--- src/rtl/time_set_pkg.sv ---
// time_set_pkg
// Shared definitions for the time-set controller: the set-mode state enum,
// the clock-field limits and widths, and wrap-around increment helpers used
// when editing hours and minutes.
package time_set_pkg;

    localparam int HRS_W  = 5;
    localparam int MINS_W = 6;

    localparam logic [HRS_W-1:0]  MAX_HRS  = HRS_W'(23);
    localparam logic [MINS_W-1:0] MAX_MINS = MINS_W'(59);

    typedef enum logic [1:0] {
        ST_RUN      = 2'd0,
        ST_SET_HRS  = 2'd1,
        ST_SET_MINS = 2'd2
    } state_t;

    // >= rather than == so an out-of-range value loaded from the counter
    // still lands back in range on the next increment.
    function automatic logic [HRS_W-1:0] next_hrs(input logic [HRS_W-1:0] h);
        return (h >= MAX_HRS) ? '0 : h + 1'b1;
    endfunction

    function automatic logic [MINS_W-1:0] next_mins(input logic [MINS_W-1:0] m);
        return (m >= MAX_MINS) ? '0 : m + 1'b1;
    endfunction

endpackage

--- src/rtl/btn_debounce.sv ---
// btn_debounce
// Two-flop synchronizer, debounce counter and rising-edge press pulse for one
// raw push button.
//   clk, reset : clock, synchronous active-high reset
//   btn        : raw asynchronous button level (active-high)
//   press      : one-cycle pulse on a debounced press (never on release)
//   held       : debounced level, only when the button is armed
//                (present only when TIME_SET_AUTO_REPEAT_EN is defined)
// A button that is already down when reset is released is not armed: it
// produces no press until it has been seen released once.
module btn_debounce #(
    parameter int DEBOUNCE_CYCLES = 1_000_000
) (
    input  logic clk,
    input  logic reset,
    input  logic btn,
`ifdef TIME_SET_AUTO_REPEAT_EN
    output logic held,
`endif
    output logic press
);

    localparam int CW = (DEBOUNCE_CYCLES > 1) ? $clog2(DEBOUNCE_CYCLES) : 1;
    localparam logic [CW-1:0] CNT_LAST = CW'(DEBOUNCE_CYCLES - 1);

    logic [1:0]    sync_q;
    logic [1:0]    fill_q;
    logic [CW-1:0] cnt;
    logic          level;
    logic          level_d;
    logic          armed;

    always_ff @(posedge clk) begin
        if (reset) begin
            sync_q  <= '0;
            fill_q  <= '0;
            cnt     <= '0;
            level   <= 1'b0;
            level_d <= 1'b0;
            armed   <= 1'b0;
        end else begin
            sync_q  <= {sync_q[0], btn};
            // fill_q[1] marks that sync_q[1] now reflects the real pin
            // rather than the reset value of the synchronizer.
            fill_q  <= {fill_q[0], 1'b1};
            level_d <= level;

            // Count consecutive cycles where the synchronized input
            // disagrees with the accepted level; any agreement restarts it.
            if (sync_q[1] == level) begin
                cnt <= '0;
            end else if (cnt == CNT_LAST) begin
                cnt   <= '0;
                level <= sync_q[1];
            end else begin
                cnt <= cnt + 1'b1;
            end

            if (!armed && fill_q[1] && !sync_q[1] && !level)
                armed <= 1'b1;
        end
    end

    assign press = armed & level & ~level_d;

`ifdef TIME_SET_AUTO_REPEAT_EN
    assign held = armed & level;
`endif

endmodule

--- src/rtl/time_set_ctrl.sv ---
// time_set_ctrl
// Two-button clock time-setting controller. Mode steps RUN -> SET_HRS ->
// SET_MINS -> RUN; inc bumps the field being edited with wrap-around. Leaving
// SET_MINS with mode loads the edited time into the timekeeping counter;
// leaving by idle timeout discards the edit.
//   clk, reset           : clock, synchronous active-high reset
//   btn_mode, btn_inc    : raw asynchronous buttons
//   cur_hrs, cur_mins    : running time from the timekeeping counter
//   run_en               : timekeeping counter enable (0 while editing)
//   load_stb             : one-cycle load strobe for load_hrs/load_mins
//   load_hrs, load_mins  : edit registers (valid while load_stb = 1)
//   disp_hrs, disp_mins  : time to display
//   blank_mask           : per-digit blank, bit0 = mins LS ... bit3 = hrs MS
// Optional feature macro TIME_SET_AUTO_REPEAT_EN: holding inc in a set state
// repeats the increment every DEBOUNCE_CYCLES*32 cycles, starting
// DEBOUNCE_CYCLES*64 cycles after the press.
module time_set_ctrl
    import time_set_pkg::*;
#(
    parameter int DEBOUNCE_CYCLES = 1_000_000,
    parameter int BLINK_BIT       = 25,
    parameter int TIMEOUT_CYCLES  = 1_000_000_000
) (
    input  logic              clk,
    input  logic              reset,
    input  logic              btn_mode,
    input  logic              btn_inc,
    input  logic [HRS_W-1:0]  cur_hrs,
    input  logic [MINS_W-1:0] cur_mins,
    output logic              run_en,
    output logic              load_stb,
    output logic [HRS_W-1:0]  load_hrs,
    output logic [MINS_W-1:0] load_mins,
    output logic [HRS_W-1:0]  disp_hrs,
    output logic [MINS_W-1:0] disp_mins,
    output logic [3:0]        blank_mask
);

    localparam int IW = (TIMEOUT_CYCLES > 1) ? $clog2(TIMEOUT_CYCLES) : 1;
    localparam logic [IW-1:0] IDLE_LAST = IW'(TIMEOUT_CYCLES - 1);

    state_t              state;
    logic [HRS_W-1:0]    edit_hrs;
    logic [MINS_W-1:0]   edit_mins;
    logic [IW-1:0]       idle_cnt;
    logic [BLINK_BIT:0]  blink_cnt;
    logic                mode_press;
    logic                inc_press;
    logic                inc_evt;
    logic                blink_phase;

`ifdef TIME_SET_AUTO_REPEAT_EN
    localparam int REP_FIRST = DEBOUNCE_CYCLES * 64;
    localparam int RW        = $clog2(REP_FIRST);
    localparam logic [RW-1:0] REP_LAST   = RW'(REP_FIRST - 1);
    localparam logic [RW-1:0] REP_RELOAD = RW'(DEBOUNCE_CYCLES * 32);

    logic          mode_held;
    logic          inc_held;
    logic [RW-1:0] rep_cnt;
    logic          rep_fire;

    btn_debounce #(.DEBOUNCE_CYCLES(DEBOUNCE_CYCLES)) u_mode (
        .clk   (clk),
        .reset (reset),
        .btn   (btn_mode),
        .held  (mode_held),
        .press (mode_press)
    );

    btn_debounce #(.DEBOUNCE_CYCLES(DEBOUNCE_CYCLES)) u_inc (
        .clk   (clk),
        .reset (reset),
        .btn   (btn_inc),
        .held  (inc_held),
        .press (inc_press)
    );

    assign rep_fire = inc_held && (state != ST_RUN) && (rep_cnt == REP_LAST);

    // After the first repeat the counter restarts at 32*D, so later repeats
    // come every 32*D cycles. No repeat while mode is also held down.
    always_ff @(posedge clk) begin
        if (reset || !inc_held || mode_held || (state == ST_RUN) ||
            inc_press || mode_press) begin
            rep_cnt <= '0;
        end else if (rep_fire) begin
            rep_cnt <= REP_RELOAD;
        end else begin
            rep_cnt <= rep_cnt + 1'b1;
        end
    end

    assign inc_evt = inc_press | rep_fire;
`else
    btn_debounce #(.DEBOUNCE_CYCLES(DEBOUNCE_CYCLES)) u_mode (
        .clk   (clk),
        .reset (reset),
        .btn   (btn_mode),
        .press (mode_press)
    );

    btn_debounce #(.DEBOUNCE_CYCLES(DEBOUNCE_CYCLES)) u_inc (
        .clk   (clk),
        .reset (reset),
        .btn   (btn_inc),
        .press (inc_press)
    );

    assign inc_evt = inc_press;
`endif

    always_ff @(posedge clk) begin
        if (reset) begin
            blink_cnt <= '0;
        end else begin
            blink_cnt <= blink_cnt + 1'b1;
        end
    end

    assign blink_phase = blink_cnt[BLINK_BIT];

    // Mode is tested before inc in each set state, so a mode press in the
    // same cycle as an inc press wins and the inc is dropped.
    always_ff @(posedge clk) begin
        if (reset) begin
            state     <= ST_RUN;
            run_en    <= 1'b1;
            load_stb  <= 1'b0;
            edit_hrs  <= '0;
            edit_mins <= '0;
            idle_cnt  <= '0;
        end else begin
            load_stb <= 1'b0;
            case (state)
                ST_RUN: begin
                    idle_cnt <= '0;
                    if (mode_press) begin
                        state     <= ST_SET_HRS;
                        run_en    <= 1'b0;
                        edit_hrs  <= cur_hrs;
                        edit_mins <= cur_mins;
                    end
                end
                ST_SET_HRS: begin
                    if (mode_press) begin
                        state    <= ST_SET_MINS;
                        idle_cnt <= '0;
                    end else if (inc_evt) begin
                        edit_hrs <= next_hrs(edit_hrs);
                        idle_cnt <= '0;
                    end else if (idle_cnt == IDLE_LAST) begin
                        state    <= ST_RUN;
                        run_en   <= 1'b1;
                        idle_cnt <= '0;
                    end else begin
                        idle_cnt <= idle_cnt + 1'b1;
                    end
                end
                ST_SET_MINS: begin
                    if (mode_press) begin
                        state    <= ST_RUN;
                        run_en   <= 1'b1;
                        load_stb <= 1'b1;
                        idle_cnt <= '0;
                    end else if (inc_evt) begin
                        edit_mins <= next_mins(edit_mins);
                        idle_cnt  <= '0;
                    end else if (idle_cnt == IDLE_LAST) begin
                        state    <= ST_RUN;
                        run_en   <= 1'b1;
                        idle_cnt <= '0;
                    end else begin
                        idle_cnt <= idle_cnt + 1'b1;
                    end
                end
                default: begin
                    state    <= ST_RUN;
                    run_en   <= 1'b1;
                    idle_cnt <= '0;
                end
            endcase
        end
    end

    assign load_hrs  = edit_hrs;
    assign load_mins = edit_mins;

    always_comb begin
        disp_hrs   = cur_hrs;
        disp_mins  = cur_mins;
        blank_mask = 4'b0000;
        if (state != ST_RUN) begin
            disp_hrs  = edit_hrs;
            disp_mins = edit_mins;
        end
        if (blink_phase) begin
            if (state == ST_SET_HRS)
                blank_mask = 4'b1100;
            else if (state == ST_SET_MINS)
                blank_mask = 4'b0011;
        end
    end

endmodule

--- config.mk ---
export PLATFORM = ihp-sg13g2
export DESIGN_NAME = time_set_ctrl
export DESIGN_NICKNAME = d
export VERILOG_FILES = /design/src/rtl/time_set_pkg.sv /design/src/rtl/btn_debounce.sv /design/src/rtl/time_set_ctrl.sv
export SDC_FILE = /design/constraint.sdc
export NUM_CORES = 1
export LEC_CHECK = 0
export ABC_AREA = 1
export BUFFER_PORTS_ARGS = -buffer_cell sg13g2_buf_2
export CORE_UTILIZATION = 64
export CTS_CLUSTER_SIZE = 7
export DETAILED_ROUTE_END_ITERATION = 8
export HOLD_SLACK_MARGIN = 0.1
export PLACE_DENSITY = 0.9
export SLEW_MARGIN = 20
export SYNTH_ARGS = -nofsm -noshare
export SYNTH_HDL_FRONTEND = slang
export SYNTH_HIERARCHICAL = 1
export SYNTH_SLANG_ARGS = --single-unit
export TNS_END_PERCENT = 10
--- constraint.sdc ---
create_clock -name clk -period 3.92 [get_ports clk]
set_clock_uncertainty 0.15 [all_clocks]
set_input_delay 0.784 -clock clk [delete_from_list [all_inputs] [get_ports clk]]
set_output_delay 0.784 -clock clk [all_outputs]
set_load 0.02 [all_outputs]
==> results.ini <==
[sta]
max_slew_margin = 0.847
hold_slack_ns = 0.111
rsz0062_at_grt = no
period_needed_ns = 2.40
drv_fanout = 1
worst_pin_slew_ns = 0.385
timing.fmax_mhz = 416
tns_ns = 0
slew_viol_final = 0
hold_viol_final = 0
fin_crit_sh = 0.613
setup_viol = 0

[layout]
num-fill-cells = 669
syn2layout_area_growth_pct = 19.8
nNetsFinal = 947
mostFrequentLayoutCells = 129 x inv_1, 125 x dfrbpq_1, 125 x tiehi
n_antenna_cell = 0
final_common_cell = inv_1
utilization = 0.784
fin_cells = 933
layout-drive-gt1-share = 0.132

[pwr]
p_total_mw = 2.75
leakagePower_nw = 296
ir_worst_vdd_mv = 2.29
p_per_area_mw_per_mm2 = 210

[clock_network]
htreeDepth = 5
clk-insertion-delay-late_ns = 0.42
path_clk_slew_ns = 0.04
cts_resized = 0
post-cts-setup-buffer-count = 0
cts_tree = built
clockBufferDepth = 3
cts_root_buf = buf_4
cts_made_buffers = 49
cts.hold.buffers_added = 0
cts_sinks = 125

[place]
placed_cells = 881
place_congestion = 0.555
hpwl_mm = 13.3
place.port_buffers = 42

[setup_path]
cp_slowest_cell = dfrbpq_1
r2r_cells = 11
critPathCaptureType = primary output
critical_path_required_ns = 2.99
worstPathArrival_ns = 1.47
path_cells = nor2_1, buf_1, buf_1, nand2_1, o21ai_1, buf_2
crit_fanout = 8
worstSetupPathType = flop to primary output
worstSetupStartpointType = flop
crit_path_max_incr_delay_ns = 0.23
cp_common_cell = buf_1

[route]
wl_metal4_um = 642
route.final.wire_length_mm = 18.1
first_pass_iters = 5
vias_per_cell = 5.56
wl_per_cell_um = 19.4
wl_metal2_mm = 10.2
antenna_left = 0
vias = 5185
remaining_drc_errors = 0
drt_iter0_drc = 269
wl_metal3_mm = 7.27

[run]
maxCapViolCount = 0

[global_route]
antenna_found_initial = 0
grt_max_degree = 17
grt_pass1_vias = 5168
groute.usage.overall = 0.0920
grt_pass1_wl_mm = 30.6
grt_overflow = 0

[floorplan]
rows = 34
coreArea_mm2 = 0.0167
start_util = 0.655
dieArea_mm2 = 0.0275
die_y_um = 166
design.portCount = 43
die_w_um = 166
nWellTaps = 0

[synth]
avgSynthCellArea_um2 = 15.4
synth-seq-cells = 125
netlist_area_mm2 = 0.0109
yosysSeqAreaShare = 0.559
yosysUniqueCellTypes = 26
synth_warnings = 5
syn_inst = 713

[worst_hold_path]
worst_hold_path_type = flop to flop
hold_depth = 1

[run_status]
violations = fanout limit
status = complete, but fails checks

-- logic make-up after synthesis --
kind of cell	share of synthesized area
AOI/OAI and AO/OA	0.0622
buffers and inverters	0.0736
DFF	0.559
muxes	0.00166
other	0.00199
and+or+nand+nor	0.301
-- layout make-up --
cell class                      instances  area, um2  share of cell area
Inverter                              128        700              0.0534
Clock inverter                          3       16.3             0.00125
Multi-Input combinational cell        443       4000               0.305
Clock buffer                           49        856              0.0653
Timing Repair Buffer                   60        512              0.0390
Tie cell                              125        907              0.0692
Sequential cell                       125       6120               0.467
-- sequential cells by signal, indices dropped and copies added (netlist names), 2 cells and up --
signal and flops:
blink_cnt 26, u_inc/sync_q 2, u_inc/cnt 20, load_hrs 5
u_inc/fill_q 2, state 2, u_mode/fill_q 2, u_mode/cnt 20
idle_cnt 30, u_mode/sync_q 2, load_mins 6
-- path summary, 6_finish.rpt --
| kind | from | endpoint | slack (ns) |
|---|---|---|---|
| setup reg to reg | idle_cnt[0]$_SDFF_PP0_ | idle_cnt[29]$_SDFF_PP0_ | 1.62 |
| hold reg to reg | u_inc/sync_q[0]$_SDFF_PP0_ | u_inc/sync_q[1]$_SDFF_PP0_ | 0.11 |
| setup / recovery | state[0]$_SDFFE_PP0P_ | disp_hrs[2] | 1.52 |
| hold / removal | u_inc/sync_q[0]$_SDFF_PP0_ | u_inc/sync_q[1]$_SDFF_PP0_ | 0.11 |
-- per-layer routing --
metal | vias up | global-route usage | share of wire
Metal5 | - | 0 | 0.0013
Metal2 | 2307 | 0.253 | 0.56
Metal3 | 147 | 0.130 | 0.40
Metal4 | 2 | 0.000164 | 0.035
Metal1 | 2729 | - | -
-- where the power goes --
| part | internal (mW) | total, mW | switching [mW] |
|---|---|---|---|
| registers | 1.73 | 1.73 | 0.00197 |
| clock network | 0.607 | 0.973 | 0.366 |
| logic | 0.0127 | 0.0478 | 0.0350 |
-- per-stage QoR --
step	worst slack (ns)	cell area (um2)
finish	1.52	13100
global route	1.32	13100
CTS	1.52	13100
detailed placement	1.58	12200
global placement	1.65	12200
floorplan	1.92	11800
-- cell usage after synthesis (all sizes together) --
cell type  number  area (um2)
tiehi           3        21.8
nor2b          18         167
mux2            1        18.1
dfrbpq        125        6120
nor4            7        76.2
nand2b          3        32.7
inv           128         700
nor3          107        1120
buf            14         105
nand2          65         486
nand4          21         229
nand3          18         163
and2            7        63.5
and3            1        12.7
nor2          122         900
o21ai          29         263
a21oi          30         272
nand3b          4        50.8
a221oi         10         145
-- critical path, delay by kind of cell, from the launching register on --
family          cells  cell delay (ns)
buf+inv             3             0.50
compound gates      1             0.06
flops               1             0.23
simple gates        2             0.24
No activity file was read; power rests on OpenSTA's default activity.
